==> src/rtl/fp_convert_arbiter_if.sv <==
// Request, converter and response signals of the shared
// fp32-to-int32 converter arbiter.
interface fp_convert_arbiter_if #(
  parameter int NUM_REQ = 4
);
  localparam int ID_W = (NUM_REQ > 1) ? $clog2(NUM_REQ) : 1;

  logic [NUM_REQ-1:0]    req_valid;
  logic [32*NUM_REQ-1:0] req_data;
  logic [NUM_REQ-1:0]    req_ready;
  logic                  unit_go;
  logic [31:0]           unit_a;
  logic                  unit_done;
  logic [31:0]           unit_result;
  logic                  resp_valid;
  logic                  resp_ready;
  logic [ID_W-1:0]       resp_id;
  logic [31:0]           resp_data;

  modport slave (
    input  req_valid, req_data,
    input  unit_done, unit_result,
    input  resp_ready,
    output req_ready, unit_go, unit_a,
    output resp_valid, resp_id, resp_data
  );

  modport master (
    output req_valid, req_data,
    output unit_done, unit_result,
    output resp_ready,
    input  req_ready, unit_go, unit_a,
    input  resp_valid, resp_id, resp_data
  );
endinterface

==> src/rtl/fp_convert_arbiter.sv <==
// Round-robin arbiter sharing one fixed-latency fp32-to-int32
// converter, with credit-gated issue and a buffered response FIFO.
module fp_convert_arbiter #(
  parameter int NUM_REQ    = 4,
  parameter int RESP_DEPTH = 8
) (
  input  logic                 clock,
  input  logic                 reset_n,
  fp_convert_arbiter_if.slave  bus,
  output logic                 err
);
  localparam int ID_W =
    (NUM_REQ > 1) ? $clog2(NUM_REQ) : 1;
  localparam int CNT_W = $clog2(RESP_DEPTH + 1);
  localparam int PTR_W =
    (RESP_DEPTH > 1) ? $clog2(RESP_DEPTH) : 1;
  localparam logic [CNT_W:0] DEPTH_C =
    (CNT_W + 1)'(RESP_DEPTH);
  localparam logic [ID_W-1:0] LAST_ID =
    ID_W'(NUM_REQ - 1);
  localparam logic [PTR_W-1:0] LAST_PTR =
    PTR_W'(RESP_DEPTH - 1);

  logic [ID_W-1:0]    rr_ptr;
  logic [ID_W-1:0]    grant_idx;
  logic [NUM_REQ-1:0] grant;
  logic               found;
  logic               credit_ok;
  logic               hs;
  logic               done_ok;
  logic               pop;
  logic               go_q;
  logic [31:0]        a_q;
  logic [CNT_W-1:0]   inflight;
  logic [CNT_W-1:0]   resp_count;
  logic [PTR_W-1:0]   tag_wr;
  logic [PTR_W-1:0]   tag_rd;
  logic [PTR_W-1:0]   rsp_wr;
  logic [PTR_W-1:0]   rsp_rd;
  logic [ID_W-1:0]    tag_mem [RESP_DEPTH];
  logic [ID_W-1:0]    id_mem [RESP_DEPTH];
  logic [31:0]        data_mem [RESP_DEPTH];
  logic [31:0]        req_word [NUM_REQ];
  int                 idx;

  function automatic logic [PTR_W-1:0] bump(
    input logic [PTR_W-1:0] p
  );
    return (p == LAST_PTR) ? '0 : p + 1'b1;
  endfunction

  for (genvar i = 0; i < NUM_REQ; i++) begin : g_word
    assign req_word[i] = bus.req_data[32*i +: 32];
  end

  // Registered counts only: a same-cycle pop frees credit next cycle.
  assign credit_ok =
    ({1'b0, inflight} + {1'b0, resp_count}) < DEPTH_C;

  always_comb begin
    grant     = '0;
    grant_idx = '0;
    found     = 1'b0;
    idx       = 0;
    for (int k = 1; k <= NUM_REQ; k++) begin
      idx = (int'(rr_ptr) + k) % NUM_REQ;
      if (!found && bus.req_valid[ID_W'(idx)]) begin
        found     = 1'b1;
        grant_idx = ID_W'(idx);
      end
    end
    if (found && credit_ok) grant[grant_idx] = 1'b1;
  end

  assign hs      = |grant;
  assign done_ok = bus.unit_done && (inflight != '0);
  assign pop     = bus.resp_valid && bus.resp_ready;

  assign bus.req_ready  = grant;
  assign bus.unit_go    = go_q;
  assign bus.unit_a     = a_q;
  assign bus.resp_valid = (resp_count != '0);
  assign bus.resp_id    = id_mem[rsp_rd];
  assign bus.resp_data  = data_mem[rsp_rd];

  always_ff @(posedge clock or negedge reset_n) begin
    if (!reset_n) begin
      rr_ptr     <= LAST_ID;
      go_q       <= 1'b0;
      a_q        <= '0;
      inflight   <= '0;
      resp_count <= '0;
      tag_wr     <= '0;
      tag_rd     <= '0;
      rsp_wr     <= '0;
      rsp_rd     <= '0;
      err        <= 1'b0;
    end else begin
      go_q <= hs;
      if (hs) begin
        rr_ptr <= grant_idx;
        a_q    <= req_word[grant_idx];
        tag_wr <= bump(tag_wr);
      end
      if (done_ok) begin
        tag_rd <= bump(tag_rd);
        rsp_wr <= bump(rsp_wr);
      end
      if (pop) rsp_rd <= bump(rsp_rd);
      if (bus.unit_done && inflight == '0) err <= 1'b1;
      case ({hs, done_ok})
        2'b10:   inflight <= inflight + 1'b1;
        2'b01:   inflight <= inflight - 1'b1;
        default: ;
      endcase
      case ({done_ok, pop})
        2'b10:   resp_count <= resp_count + 1'b1;
        2'b01:   resp_count <= resp_count - 1'b1;
        default: ;
      endcase
    end
  end

  always_ff @(posedge clock) begin
    if (hs) tag_mem[tag_wr] <= grant_idx;
    if (done_ok) begin
      id_mem[rsp_wr]   <= tag_mem[tag_rd];
      data_mem[rsp_wr] <= bus.unit_result;
    end
  end
endmodule

==> src/flat_wrapper.sv <==
// flat-port wrapper written by rule: the top's interface ports become plain ports
module fp_convert_arbiter_flat 
#(
  parameter int NUM_REQ    = 4,
  parameter int RESP_DEPTH = 8
)
  (clock, reset_n, err, bus_req_valid, bus_req_data, bus_unit_done, bus_unit_result, bus_resp_ready, bus_req_ready, bus_unit_go, bus_unit_a, bus_resp_valid, bus_resp_id, bus_resp_data);
  fp_convert_arbiter_if #(.NUM_REQ(NUM_REQ)) bus_i ();
  input  logic clock;
  input  logic reset_n;
  output logic err;
  input wire logic [$bits(bus_i.req_valid)-1:0] bus_req_valid;
  input wire logic [$bits(bus_i.req_data)-1:0] bus_req_data;
  input wire logic [$bits(bus_i.unit_done)-1:0] bus_unit_done;
  input wire logic [$bits(bus_i.unit_result)-1:0] bus_unit_result;
  input wire logic [$bits(bus_i.resp_ready)-1:0] bus_resp_ready;
  output wire logic [$bits(bus_i.req_ready)-1:0] bus_req_ready;
  output wire logic [$bits(bus_i.unit_go)-1:0] bus_unit_go;
  output wire logic [$bits(bus_i.unit_a)-1:0] bus_unit_a;
  output wire logic [$bits(bus_i.resp_valid)-1:0] bus_resp_valid;
  output wire logic [$bits(bus_i.resp_id)-1:0] bus_resp_id;
  output wire logic [$bits(bus_i.resp_data)-1:0] bus_resp_data;
  assign bus_i.req_valid = bus_req_valid;
  assign bus_i.req_data = bus_req_data;
  assign bus_i.unit_done = bus_unit_done;
  assign bus_i.unit_result = bus_unit_result;
  assign bus_i.resp_ready = bus_resp_ready;
  assign bus_req_ready = bus_i.req_ready;
  assign bus_unit_go = bus_i.unit_go;
  assign bus_unit_a = bus_i.unit_a;
  assign bus_resp_valid = bus_i.resp_valid;
  assign bus_resp_id = bus_i.resp_id;
  assign bus_resp_data = bus_i.resp_data;
  fp_convert_arbiter #(.NUM_REQ(NUM_REQ), .RESP_DEPTH(RESP_DEPTH)) u_core (.clock(clock), .reset_n(reset_n), .bus(bus_i), .err(err));
endmodule
==> config.mk <==
export PLATFORM = ihp-sg13g2
export DESIGN_NAME = fp_convert_arbiter_flat
export DESIGN_NICKNAME = d
export VERILOG_FILES = /design/src/rtl/fp_convert_arbiter_if.sv /design/src/rtl/fp_convert_arbiter.sv /design/src/flat_wrapper.sv
export SDC_FILE = /design/constraint.sdc
export NUM_CORES = 1
export LEC_CHECK = 0
export BUFFER_PORTS_ARGS = -buffer_cell sg13g2_buf_1
export CORE_ASPECT_RATIO = 1.1
export CORE_MARGIN = 24
export CORE_UTILIZATION = 58
export CTS_CLUSTER_SIZE = 6
export DETAILED_ROUTE_END_ITERATION = 8
export GPL_TIMING_DRIVEN = 0
export PLACE_DENSITY_LB_ADDON = 0.25
export SLEW_MARGIN = 20
export SYNTH_ARGS = -nofsm -noshare
export SYNTH_HDL_FRONTEND = slang
export SYNTH_SLANG_ARGS = --single-unit
export TNS_END_PERCENT = 20
==> constraint.sdc <==
create_clock -name clock -period 1.74 [get_ports clock]
set_input_delay 0.087 -clock clock [delete_from_list [all_inputs] [get_ports clock]]
set_output_delay 0.087 -clock clock [all_outputs]
set_load 0.02 [all_outputs]
# After elaboration in Yosys (flattened, before gate mapping)
# Memory sizes are Yosys's and may differ from the RTL's.
# Cells that the tools add are included.
# totals
ramBits	288
input_bits	168
romBits	0
mem_count	3
latch_bits	0
ff_bits	56
elab_cells	96
# classes
n_reduce_logical	17
eq_ne	8
magnitude_cmp	8
shift	0
div	0
bitwise_logic	1
multipliers	0
muxes	36
n_addsub	13
# mem_list
name	words	width	rd	rd_clocked_by_memory_dff	write_ports	line_no	rtl
u_core.data_mem	8	32	1	0	1	fp_convert_arbiter.sv:42	logic [31:0] data_mem [RESP_DEPTH];
u_core.id_mem	8	2	1	0	1	fp_convert_arbiter.sv:41	logic [ID_W-1:0] id_mem [RESP_DEPTH];
u_core.tag_mem	8	2	1	0	1	fp_convert_arbiter.sv:40	logic [ID_W-1:0] tag_mem [RESP_DEPTH];
# op_table
op	count
$bmux W32 S2	1
$mux W32	2
$mux W1	17
$lt A2 B4 Y1 const B	4
$pmux W4 S2	2
$add A3 B1 Y3 const B	4
$eq A3 B3 Y1 const B	4
$mux W3	4
$add A4 B1 Y4 const B	2
$bmux W1 S2	4
$logic_and A1 B1 Y1	8
$mux W2	4
$reduce_bool A4 Y1	2
$sub A4 B1 Y4 const B	2
$add A4 B4 Y5	1
$lt A5 B4 Y1 const B	1
$add A2 B1 Y2 const B	2
$add A2 B2 Y2 const B	2
$eq A2 B1 Y1 const B	2
$eq A2 B2 Y1 const B	2
$logic_not A4 Y1	1
$mux W4	1
$reduce_bool A2 Y1	2
$reduce_or A4 Y1	1
other kinds (6)	8

# Depth between registers and ports, before layout
# Gate-level depths: netlist (run 1).
# logic_depth
word_depth	22
ltp_mapped	9

# Least setup slack after synthesis (run 1)
# Ideal clock, no wire load.
# synth_path
kind	reg2reg
from	register u_core.inflight[1]
to	memory u_core.data_mem[3][26]
path_stages_with_launch	9
t_arrival_ns	1.076
setup_ns	0.122
t_required_ns	1.618
setup_slack_ns	0.542
n_path_buf	4
cell_sequence	dfrbpq_1 > buf_4 > nor4_2 > nand2b_1 > buf_4 > nor3_1 > buf_4 > buf_4 > mux2_1
# synth_via
elab_chain_cells	4
# synth_rtl
element	line_no	rtl
start: declaration	fp_convert_arbiter.sv:34	logic [CNT_W-1:0] inflight;
start signal: assignment	fp_convert_arbiter.sv:112	2'b10: inflight <= inflight + 1'b1;
start signal: assignment	fp_convert_arbiter.sv:113	2'b01: inflight <= inflight - 1'b1;
$reduce_bool A4 Y1	fp_convert_arbiter.sv:76	assign done_ok = bus.unit_done && (inflight != '0);
$logic_and A1 B1 Y1	fp_convert_arbiter.sv:76	
$mux W1	fp_convert_arbiter.sv:126	if (done_ok) begin
$mux W1 (implied by the code)	fp_convert_arbiter.sv:128	data_mem[rsp_wr] <= bus.unit_result;
end: declaration	fp_convert_arbiter.sv:42	
# No other way between the ends.

# Worst setup path in the final report (run 1)
# layout_path
from	register u_core.rr_ptr[0]
to	output bus_req_ready[1]
# layout_via
elab_chain_cells	19
elab_cells_between_ends	37
classes_between	4 x add/sub; 2 x order compare; 23 x mux; 8 x reduce/logical
# layout_rtl
element	line_no	rtl
start: declaration	fp_convert_arbiter.sv:24	logic [ID_W-1:0] rr_ptr;
start signal: assignment	fp_convert_arbiter.sv:101	rr_ptr <= grant_idx;
$add A2 B1 Y2	fp_convert_arbiter.sv:66	idx = (int'(rr_ptr) + k) % NUM_REQ;
$bmux W1 S2	fp_convert_arbiter.sv:67	if (!found && bus.req_valid[ID_W'(idx)]) begin
$mux W1 (implied by the code) (2 in series)	fp_convert_arbiter.sv:67	
$mux W1	fp_convert_arbiter.sv:67	
$logic_not A1 Y1	fp_convert_arbiter.sv:67	
$logic_and A1 B1 Y1	fp_convert_arbiter.sv:67	
$mux W1	fp_convert_arbiter.sv:67	
$logic_not A1 Y1	fp_convert_arbiter.sv:67	
[... 2 more ...]	-	
$logic_not A1 Y1	fp_convert_arbiter.sv:67	
$logic_and A1 B1 Y1	fp_convert_arbiter.sv:67	
$mux W2	fp_convert_arbiter.sv:67	
$lt A2 B3 Y1 (implied by the code) or $ge A2 B1 Y1 (tied branches)	fp_convert_arbiter.sv:72	if (found && credit_ok) grant[grant_idx] = 1'b1;
$logic_and A1 B1 Y1 (implied by the code)	fp_convert_arbiter.sv:72	
$mux W1 (implied by the code)	fp_convert_arbiter.sv:72	
$demux W1 S2	fp_convert_arbiter.sv:72	
$mux W4 *	fp_convert_arbiter.sv:72	
end: declaration	flat_wrapper.sv:17	output wire logic [$bits(bus_i.req_ready)-1:0] bus_req_ready;
# Every way passes the cells marked *; elsewhere a longest branch is shown, timed or not. The select of a mux whose other input is x is not followed.

==> results of run 1 <==
## area by class of cell
cell class                      instances  area, um2
Buffer                                117       1320
Clock buffer                           81       3650
Clock inverter                          1       10.9
Fill cell                            1698      10800
Inverter                               12       79.8
Multi-Input combinational cell        604      11800
Sequential cell                       344      16900
Tie cell                              288       2090
Timing Repair Buffer                  409       4000
## critical path: cells and delay by family (launching register included)
| kind | cells | cell delay [ns] |
|---|---|---|
| buffers and inverters | 7 | 0.66 |
| AND/OR/NAND/NOR | 4 | 0.33 |
| AO/OA/AOI/OAI | 1 | 0.13 |
| flip-flops | 1 | 0.20 |
## timing repair
action	in CTS	in global routing
setup endpoints to repair	277	231
pin swaps	9	16
hold endpoints to repair	240	1
hold buffers	38	1
gates resized for setup	99	73
setup buffers	67	43
## registers in the layout, indices dropped and copies added (netlist names)
name                count
u_core.bus.unit_a      32
u_core.data_mem       256
u_core.tag_mem         16
u_core.inflight         4
u_core.resp_count       4
u_core.bus.unit_go      1
u_core.tag_wr           3
u_core.err              1
u_core.rsp_wr           3
u_core.rr_ptr           2
u_core.id_mem          16
u_core.tag_rd           3
u_core.rsp_rd           3
## stage by stage
stage	utilization (%)	hold slack, ns	power, uW	setup WS (ns)
2_1_floorplan	-	0.184	26100	0.542
3_3_place_gp	66.0	0.273	28800	0.0369
3_5_place_dp	67.1	0.277	29500	-0.549
4_1_cts	77.3	0.00865	39700	-0.00833
5_1_grt	78.6	0.00911	41900	-0.140
6_report	78.6	0.0393	40400	-0.0561
## cells by family after synthesis
family	after synthesis	share of synthesized area (%)
xor+xnor	15	0.730
flops	344	56.5
other cells	1	0.0243
simple gates	108	3.42
compound gates	40	1.33
mux	441	33.7
buf+inv	133	4.31
## worst max path at each step
| stage | from | to | slack [ns] | depth (start not counted) |
|---|---|---|---|---|
| after floorplan | u_core.inflight[1]$_DFFE_PN0P_ | u_core.data_mem[3][26]$_DFFE_PP_ | 0.54 | 8 |
| after global placement | reset_n | u_core.rsp_rd[1]$_DFFE_PN0P_ | 0.04 | 1 |
| after detailed placement | u_core.inflight[1]$_DFFE_PN0P_ | u_core.data_mem[3][21]$_DFFE_PP_ | -0.55 | 12 |
| after CTS | u_core.rr_ptr[0]$_DFFE_PN1P_ | u_core.bus.unit_a[17]$_DFFE_PN0P_ | -0.008 | 20 |
| after global routing | u_core.rr_ptr[0]$_DFFE_PN1P_ | bus_req_ready[1] | -0.14 | 11 |
| final | u_core.rr_ptr[0]$_DFFE_PN1P_ | bus_req_ready[1] | -0.06 | 12 |
## cells in the final DEF, fill, tap and decap left out, types with 2 or more instances in the layout
| cell | netlist | routed |
|---|---|---|
| nor4_2 | 5 | 6 |
| nand3_1 | 9 | 9 |
| and2_2 | 0 | 3 |
| nor2_2 | 0 | 3 |
| inv_1 | 11 | 10 |
| dlygate4sd3_1 | 0 | 39 |
| buf_16 | 0 | 90 |
| nor2_1 | 22 | 19 |
| buf_2 | 33 | 59 |
| dfrbpq_1 | 344 | 338 |
| nor4_1 | 8 | 7 |
| nor3_2 | 0 | 5 |
| nor2b_2 | 1 | 2 |
| buf_4 | 20 | 43 |
| nand3b_1 | 2 | 2 |
| buf_8 | 8 | 22 |
| nor3_1 | 7 | 2 |
| a22oi_1 | 5 | 5 |
| or2_1 | 4 | 4 |
| mux4_1 | 103 | 103 |
| a221oi_1 | 4 | 4 |
| nand2_1 | 20 | 19 |
| o21ai_1 | 17 | 17 |
| and2_1 | 6 | 3 |
| nor2b_1 | 8 | 7 |
| nand2b_1 | 4 | 4 |
| tiehi | 1 | 288 |
| or3_1 | 2 | 2 |
| buf_1 | 60 | 354 |
| dfrbpq_2 | 0 | 6 |
| a21oi_1 | 13 | 13 |
| xnor2_1 | 14 | 14 |
| nand4_1 | 9 | 9 |
| mux2_1 | 338 | 338 |
## cell usage after synthesis (all sizes together) (4+ instances only)
library cell and count:
nand2 20, a21oi 13, nand2b 4, inv 12
a221oi 4, dfrbpq 344, xnor2 14, nor4 13
nor2b 9, nand3 9, and2 6, or2 4
o21ai 17, nand4 9, mux4 103, buf 121
nor2 22, a22oi 5, nor3 7, mux2 338
## layer usage
| layer | up-vias | global-route usage (%) |
|---|---|---|
| Metal1 | 5636 | - |
| Metal2 | 5456 | 27.6 |
| Metal3 | 322 | 16.6 |
| Metal4 | 0 | 0.293 |
| Metal5 | - | 0 |
## power by group through the flow
stage	Clock, uW	Sequential (uW)	Combinational (uW)
floorplan	0	17200	8860
global placement	0	17400	11400
detailed placement	0	17500	12000
CTS	9490	17500	12700
global route	9800	17900	14300
finish	9470	17600	13400
==> out/results.txt, run 1 <==
Switching share of power: 24.3%
Startpoint Class: flip-flop
Worst path cell trace: and2_2, nor3_2, buf_1, o21ai_1, buf_4, buf_16, buf_16, buf_16, buf_1, nand2_2, nor2_2, buf_8
Sequential Power Share: 43.5%
Area of the core: 50600 um2
WL Metal2: 35.9 mm
Detail Route Antenna Nets: 0
Die X: 264 um
Worst-Margin Slew: 0.430 ns
Total number of vias: 11400
Crit path time final: 1.80 ns
Total gr overflow: 0
Clock Latency Late Sink: 0.40 ns
First-pass DRT Iterations: 5
Power Density: 1020 nW/um2
Crit end category: primary output
Gate power share: 33.1%
Die height: 286 um
Setup Crit Path Kind: reg2out
Io pins: 241
Cells after Synth: 1082
Final Cycle Share: 103%
TritonCTS Buffers: 75
Synth Cell Area: 29800 um2
Vias in the first global route: 12100
PortBufs: 205
Synth Flop Type: dfrbpq_1
Diodes inserted: 0
Hold Crit Depth: 3
Inst Count DP: 1653
Fmax: 557 MHz
Final Hold Viols: 0
Worst vdd ir: 9.28 mV
Setup TNS: -0.138 ns
WL Metal3: 27.1 mm
Clock buffer depth: 3
Violated checks: fanout limit, setup timing
Initial antenna violation count: 0
Status: finished with violations
Root buffer cell: buf_8
YS warnings: 1
Placed Instance Area: 34000 um2
Die Area: 75500 um2
Pint: 30600 uW
Non-filler cells, final: 1856
Pleak: 1.07 uW
Highest cell delay on the worst timing path: 0.20 ns
CP max FO: 7
Layout net count: 2019
Critical path's slowest cell: dfrbpq_2
GRT Util Overall: 10.8%
Skew final: 0.0131 ns
Final HPWL DP: 44.8 mm
DR DRC count: 0
CTS sink cnt: 344
Top-area cell type share of the netlist area: 56.5%
Num rows: 62
Hold EP: u_core.bus.unit_a[24]$_DFFE_PN0P_
Reg2Reg Capture Point: u_core.bus.unit_a[4]$_DFFE_PN0P_
Initial Util: 58.9%
Worst Path Arrival: 1.71 ns
R2r worst-path depth: 11
Yosys reg bits: 344
Final instance area: 39800 um2
Relative slew slack: 82.9%
WP data required: 1.65 ns
Area growth from synthesis to layout: 33.3%
Synth area leaders: dfrbpq_1 (56%), mux2_1 (21%), mux4_1 (13%), buf_1 (1.5%), buf_2 (1.0%)
Clock share of power: 23.4%
Final worst slack: -0.0561 ns
Worst R2R Start: u_core.rr_ptr[0]$_DFFE_PN1P_
Taps Inserted: 0
First DRT Iteration DRCs: 709
Type of the tightest min-delay check: in2reg
Final WL: 65.0 mm
Clk slew on worst S/H paths: 0.02 ns
Routed wire per std cell: 35.0 um
Final setup vio count: 4
Synth Area per Inst: 27.6 um2
First-pass GRT wire length: 93.2 mm
Final RePlAce weighted congestion: 0.619
Largest net degree at the start of global routing: 17
Slew Limit Fails: 0
Max-fanout violation count: 1
Max-cap violations: 0
Most frequent CP cell: buf_16
Hold_sp: bus_req_data[56]
Leading area contributor after synthesis: dfrbpq_1
Metal4 wirelength from detailed routing: 2.06 mm
Switching Power: 9810 uW
DR vias/cell: 6.15
H-tree depth: 4
Share of cells above drive strength 1: 13.1%
Seq/Total Area, Yosys: 56.5%
CTS tree: built
Yosys cell types: 32
Worst R2R Setup Slack: 0.01 ns
RSZ-0062 raised after global routing: true
Highest routed layer: Metal4
No activity file was read; power rests on OpenSTA's default activity.
==> inputs of run 2 (changes only) <==
==> constraint.sdc (replaced) <==
create_clock -name clock -period 2 [get_ports clock]
set_input_delay 0.1 -clock clock [delete_from_list [all_inputs] [get_ports clock]]
set_output_delay 0.1 -clock clock [all_outputs]
set_load 0.02 [all_outputs]
==> run 2 against run 1 <==
Sequential power down 14%; hold slack worse by 0.022 ns; count of clock-buffer cells in the layout unchanged; power is 16% lower; clock power shrank 13%; combinational power shrank 21%; setup slack improved by 0.16 ns; sequential share of layout area grew 1.5 points; clock skew down 0.0032 ns; the run ends with fanout limit unresolved; global-route usage down 0.50 points; non-clock buffer count fell by 84; critical path type unchanged; critical endpoint is now bus_req_ready[3].
==> out/results.txt, run 2 (synthesis results as in run 1) <==
Status: finished with violations (unchanged)
Violated checks: fanout limit (was fanout limit, setup timing)
Detail Route Antenna Nets: 0 (unchanged)
Final setup vio count: 0 (was 4)
Slew Limit Fails: 0 (unchanged)
Sequential Power Share: 44.7% (was 43.5%)
Hold Crit Depth: 2 (was 3)
Power Density: 885 nW/um2 (was 1020 nW/um2)
Io pins: 241 (unchanged)
Worst path cell trace: and2_2, nor3_2, o21ai_1, buf_4, buf_8, buf_8, buf_4, buf_2, buf_4, and2_1, buf_2 (was and2_2, nor3_2, buf_1, o21ai_1, buf_4, buf_16, buf_16, buf_16, buf_1, nand2_2, nor2_2, buf_8)
Final worst slack: 0.101 ns (was -0.0561 ns)
TritonCTS Buffers: 75 (unchanged)
Worst-Margin Slew: 0.435 ns (was 0.430 ns)
Die Area: 75500 um2 (unchanged)
H-tree depth: 4 (unchanged)
Most common cell after layout, fill and taps aside: dfrbpq_1 (was buf_1)
Final HPWL DP: 44.8 mm (unchanged)
Share of cells above drive strength 1: 10.7% (was 13.1%)
Clock buffer depth: 3 (unchanged)
Startpoint Class: flip-flop (unchanged)
CTS sink cnt: 344 (unchanged)
Switching share of power: 23.7% (was 24.3%)
GRT Util Overall: 10.3% (was 10.8%)
Root buffer cell: buf_8 (unchanged)
RSZ-0062 raised after global routing: false (was true)
Most frequent cells in the layout: dfrbpq_1 (344), mux2_1 (338), buf_1 (309) (was buf_1 (354), mux2_1 (338), dfrbpq_1 (338))
Max reg flops: 256 (unchanged)
Buf/Inv on CP: 7 (unchanged)
Reg2Reg Capture Point: u_core.data_mem[3][11]$_DFFE_PP_ (was u_core.bus.unit_a[4]$_DFFE_PN0P_)
Setup Crit Path Kind: reg2out (unchanged)
Clock share of power: 24.2% (was 23.4%)
Highest cell delay on the worst timing path: 0.21 ns (was 0.20 ns)
Most frequent CP cell: buf_4 (was buf_16)
Taps Inserted: 0 (unchanged)
Fmax: 527 MHz
Skew final: 0.00993 ns (was 0.0131 ns)
Final Cycle Share: 95.0%
Worst vdd ir: 12.6 mV (was 9.28 mV)
Largest net degree at the start of global routing: 17 (unchanged)
DR DRC count: 0 (unchanged)
Routed wire per std cell: 33.7 um (was 35.0 um)
Area growth from synthesis to layout: 28.7% (was 33.3%)
Initial antenna violation count: 0 (unchanged)
Num rows: 62 (unchanged)
Clk slew on worst S/H paths: 0.02 ns (about the same)
Final WL: 59.8 mm (was 65.0 mm)
Type of the tightest min-delay check: in2reg (unchanged)
Die X: 264 um (unchanged)
Total gr overflow: 0 (unchanged)
WP data required: 1.90 ns (was 1.65 ns)
Hold slack: 0.0174 ns (was 0.0393 ns)
First-pass DRT Iterations: 5 (unchanged)
Max-cap violations: 0 (unchanged)
Pint: 25900 uW (was 30600 uW)
Worst Path Arrival: 1.80 ns (was 1.71 ns)
Worst slack at placement: -0.289 ns (was -0.549 ns)
Critical path's slowest cell: dfrbpq_1 (was dfrbpq_2)
Fillers: 1853 (was 1698)
Total number of vias: 10700 (was 11400)
Vias in the first global route: 11700 (was 12100)
Clock Latency Late Sink: 0.39 ns (was 0.40 ns)
Hold_sp: bus_unit_result[30] (was bus_req_data[56])
PortBufs: 205 (unchanged)
CTS tree: built (unchanged)
Initial Util: 58.9% (unchanged)
Diodes inserted: 0 (unchanged)
Max-fanout violation count: 1 (unchanged)
Area of the core: 50600 um2 (unchanged)
Switching Power: 8050 uW (was 9810 uW)
Worst R2R Setup Slack: 0.14 ns (was 0.01 ns)
First-pass GRT wire length: 89.2 mm (was 93.2 mm)
Pleak: 1.11 uW (was 1.07 uW)
Largest reg by FF count: u_core.data_mem (unchanged)
Worst R2R Start: u_core.inflight[1]$_DFFE_PN0P_ (was u_core.rr_ptr[0]$_DFFE_PN1P_)
Crit path time final: 1.90 ns
Delay-heaviest family, CP: buffers and inverters (unchanged)
Relative slew slack: 82.7% (was 82.9%)
R2r worst-path depth: 12 (was 11)
Final RePlAce weighted congestion: 0.619 (unchanged)
First DRT Iteration DRCs: 514 (was 709)
Hold EP: u_core.data_mem[2][30]$_DFFE_PP_ (was u_core.bus.unit_a[24]$_DFFE_PN0P_)
DR vias/cell: 6.03 (was 6.15)
Die height: 286 um (unchanged)
Layout net count: 1935 (was 2019)
Crit end category: primary output (unchanged)
CP max FO: 8 (was 7)
Final Hold Viols: 0 (unchanged)
Gate power share: 31.1% (was 33.1%)
run 2: worst reg2reg max path: stages, from the launching register on:
cell and delay, ns:
dfrbpq_1 0.17, buf_4 0.09, buf_4 0.11, nor4_2 0.05, nand2b_1 0.12, buf_4 0.11
buf_1 0.16, nor3_1 0.15, buf_4 0.15, buf_4 0.15, buf_8 0.10, buf_2 0.18
mux2_1 0.21
run 2: area by class of cell:
class	count	area (um2)	area share, %
Sequential cell	344	16900	43.9
Multi-Input combinational cell	604	11700	30.5
Clock buffer	81	3650	9.51
Timing Repair Buffer	321	2810	7.33
Tie cell	288	2090	5.44
Buffer	121	1210	3.16
Inverter	12	70.8	0.184
Clock inverter	1	10.9	0.0283
run 2: per-layer routing:
metal	vias to the layer above	share of wire, %	wire (um)	GRT usage, %
Metal5	-	0	0	0
Metal3	158	44	26000	16.2
Metal2	5068	55	32700	26.0
Metal1	5465	-	-	-
Metal4	0	1.7	999	0.115
run 2: how the worst max path moves through the flow:
stage / from / to / depth (start not counted)
floorplan: u_core.inflight[1]$_DFFE_PN0P_ / u_core.data_mem[3][26]$_DFFE_PP_ / 8
global placement: reset_n / u_core.rsp_rd[1]$_DFFE_PN0P_ / 1
detailed placement: u_core.inflight[1]$_DFFE_PN0P_ / u_core.data_mem[3][21]$_DFFE_PP_ / 12
CTS: u_core.rsp_rd[0]$_DFFE_PN0P_ / bus_resp_data[1] / 6
global route: u_core.rsp_rd[2]$_DFFE_PN0P_ / bus_resp_data[4] / 5
finish: u_core.rr_ptr[0]$_DFFE_PN1P_ / bus_req_ready[3] / 11
run 2: stage by stage:
stage | total power [uW] | instances | utilization (%) | TNS, ns | instance area (um2)
floorplan | 22700 | 1369 | - | 0 | 31900
detailed placement | 25600 | 1653 | 67.1 | -18.50 | 34000
CTS | 34100 | 1772 | 75.7 | 0 | 38300
global placement | 25000 | 1574 | 66.0 | 0 | 33400
finish | 34000 | 1772 | 75.9 | 0 | 38400
global route | 35300 | 1772 | 75.9 | 0 | 38400
run 2: repair_timing:
action                                  4_1_cts  5_1_grt
hold endpoints to repair                    190        0
gates cloned                                  0        0
pin swaps                                     1        3
resized for setup                            37       17
hold buffers                                 35        0
setup buffers                                 2        0
endpoints found under the setup margin      156       83
run 2: power by group through the flow:
| stage | clock network [uW] | logic [uW] | registers (uW) |
|---|---|---|---|
| 2_1_floorplan | 0 | 7710 | 15000 |
| 3_3_place_gp | 0 | 9920 | 15100 |
| 3_5_place_dp | 0 | 10400 | 15200 |
| 4_1_cts | 8250 | 10600 | 15200 |
| 5_1_grt | 8520 | 11300 | 15400 |
| 6_report | 8230 | 10600 | 15200 |
==> inputs of run 3 (changes only) <==
==> constraint.sdc (replaced) <==
create_clock -name clock -period 1.78 [get_ports clock]
set_input_delay 0.089 -clock clock [delete_from_list [all_inputs] [get_ports clock]]
set_output_delay 0.089 -clock clock [all_outputs]
set_load 0.02 [all_outputs]
==> run 3 against run 2 <==
The flow still finishes with violations (fanout limit); critical path depth is the same; power grew 15%; design area grew 2.3%; largest power group unchanged; sequential share of layout area shrank 0.96 points.
==> out/results.txt, run 3 (synthesis results as in run 1) <==
Hold_sp: bus_req_data[26] (was bus_unit_result[30])
Relative slew slack: 82.8% (was 82.7%)
Fmax: 580 MHz
Type of the tightest min-delay check: in2reg (unchanged)
CTS sink cnt: 344 (unchanged)
GRT Util Overall: 10.6% (was 10.3%)
Violated checks: fanout limit (unchanged)
Worst path cell trace: and2_2, nor3_2, o21ai_1, buf_4, buf_16, buf_16, buf_16, buf_8, buf_16, nor3_2, buf_8 (was and2_2, nor3_2, o21ai_1, buf_4, buf_8, buf_8, buf_4, buf_2, buf_4, and2_1, buf_2)
Status: finished with violations (unchanged)
Worst Path Arrival: 1.63 ns (was 1.80 ns)
Die height: 286 um (unchanged)
Setup TNS: 0 ns (unchanged)
WL Metal2: 34.2 mm (was 32.7 mm)
First DRT Iteration DRCs: 558 (was 514)
Layout net count: 1971 (was 1935)
Initial antenna violation count: 0 (unchanged)
Largest reg by FF count: u_core.data_mem (unchanged)
WP data required: 1.69 ns (was 1.90 ns)
Multi-input gate area: 11800 um2 (was 11700 um2)
Final setup vio count: 0 (unchanged)
Final HPWL DP: 44.8 mm (unchanged)
Root buffer cell: buf_8 (unchanged)
Pleak: 1.09 uW (was 1.11 uW)
Post-layout util: 77.6% (was 75.9%)
Area of the core: 50600 um2 (unchanged)
Final Cycle Share: 96.8%
Critical path's slowest cell: dfrbpq_2 (was dfrbpq_1)
Worst slack at placement: -0.509 ns (was -0.289 ns)
Fillers: 1751 (was 1853)
H-tree depth: 4 (unchanged)
Final RePlAce weighted congestion: 0.619 (unchanged)
Worst-Margin Slew: 0.430 ns (was 0.435 ns)
Inst Count DP: 1653 (unchanged)
Max-cap violations: 0 (unchanged)
Most frequent CP cell: buf_16 (was buf_4)
Share of cells above drive strength 1: 13.2% (was 10.7%)
Crit path time final: 1.72 ns
Detail Route Antenna Nets: 0 (unchanged)
Initial Util: 58.9% (unchanged)
Final worst slack: 0.0566 ns (was 0.101 ns)
Setup Crit Path Kind: reg2out (unchanged)
Io pins: 241 (unchanged)
Final Hold Viols: 0 (unchanged)
Max-fanout violation count: 1 (unchanged)
Total gr overflow: 0 (unchanged)
Clock buffer depth: 3 (unchanged)
CP startpoint: u_core.rr_ptr[0]$_DFFE_PN1P_ (unchanged)
DR DRC count: 0 (unchanged)
Slew Limit Fails: 0 (unchanged)
Worst R2R Start: u_core.rr_ptr[0]$_DFFE_PN1P_ (was u_core.inflight[1]$_DFFE_PN0P_)
First-pass GRT wire length: 91.9 mm (was 89.2 mm)
Vias in the first global route: 12000 (was 11700)
WL Metal3: 26.6 mm (was 26.0 mm)
Startpoint Class: flip-flop (unchanged)
Clk slew on worst S/H paths: 0.02 ns (about the same)
Num rows: 62 (unchanged)
CTS tree: built (unchanged)
Skew final: 0.0133 ns (was 0.00993 ns)
Die Area: 75500 um2 (unchanged)
DR vias/cell: 6.11 (was 6.03)
Metal4 wirelength from detailed routing: 1.44 mm (was 999 um)
Clock Latency Late Sink: 0.40 ns (was 0.39 ns)
Crit end category: primary output (unchanged)
Most frequent cells in the layout: mux2_1 (338), dfrbpq_1 (338), buf_1 (307) (was dfrbpq_1 (344), mux2_1 (338), buf_1 (309))
Total number of vias: 11000 (was 10700)
Area growth from synthesis to layout: 31.7% (was 28.7%)
Diodes inserted: 0 (unchanged)
Highest cell delay on the worst timing path: 0.19 ns (was 0.21 ns)
Max reg flops: 256 (unchanged)
PortBufs: 205 (unchanged)
TritonCTS Buffers: 75 (unchanged)
Final WL: 62.3 mm (was 59.8 mm)
Non-filler cells, final: 1808 (was 1772)
Total power: 39000 uW (was 34000 uW)
CP max FO: 8 (unchanged)
Taps Inserted: 0 (unchanged)
Largest net degree at the start of global routing: 17 (unchanged)
First-pass DRT Iterations: 5 (unchanged)
Power Density: 993 nW/um2 (was 885 nW/um2)
Register area: 16900 um2 (about the same)
Die X: 264 um (unchanged)
Routed wire per std cell: 34.4 um (was 33.7 um)
Worst vdd ir: 13.6 mV (was 12.6 mV)
[run 3: timing repair]
item | CTS | global route
hold buffers | 38 | 1
pin swaps | 8 | 12
gates resized for setup | 88 | 68
endpoints found under the setup margin | 271 | 218
setup buffers | 36 | 13
hold endpoints to repair | 238 | 1
[run 3: layout make-up]
cell class | instances | share of cell area (%)
Sequential cell | 344 | 42.9
Multi-Input combinational cell | 604 | 29.9
Clock buffer | 81 | 9.30
Timing Repair Buffer | 359 | 9.10
Tie cell | 288 | 5.32
Buffer | 119 | 3.22
Inverter | 12 | 0.203
Clock inverter | 1 | 0.0277
[run 3: worst paths after layout]
path,endpoint,depth (start not counted),slack [ns]
worst max-delay path,bus_req_ready[0],11,0.06
worst min-delay path,u_core.bus.unit_a[26]$_DFFE_PN0P_,3,0.04
worst max register to register,u_core.bus.unit_a[2]$_DFFE_PN0P_,9,0.07
worst min register to register,u_core.id_mem[5][0]$_DFFE_PP_,2,0.28
max in group asynchronous,u_core.rsp_wr[2]$_DFFE_PN0P_,4,1.06
min in group asynchronous,u_core.bus.unit_a[19]$_DFFE_PN0P_,2,0.10
[run 3: critical path, delay by kind of cell, from the launching register on]
family | cells | cell delay (ns)
DFF | 1 | 0.19
AOI/OAI and AO/OA | 1 | 0.11
buffers and inverters | 7 | 0.62
and+or+nand+nor | 3 | 0.33
[run 3: where the power goes]
part / switching [uW] / internal (uW)
registers: 1320 / 15800
clock network: 2700 / 6560
logic: 5320 / 7310
total: 9340 / 29700
[run 3: metal layers]
layer,part of all wire [%],vias up,track usage (%)
Metal1,-,5543,-
Metal2,55,5257,26.9
Metal3,43,239,16.5
Metal4,2.3,2,0.247
Metal5,0.027,-,0
[run 3: metrics by stage]
step	instance area, um2	hold WS [ns]
after floorplan	31900	0.186
after global placement	33400	0.273
after detailed placement	34000	0.277
after CTS	38900	0.00399
after global routing	39300	0.00135
final	39300	0.0352
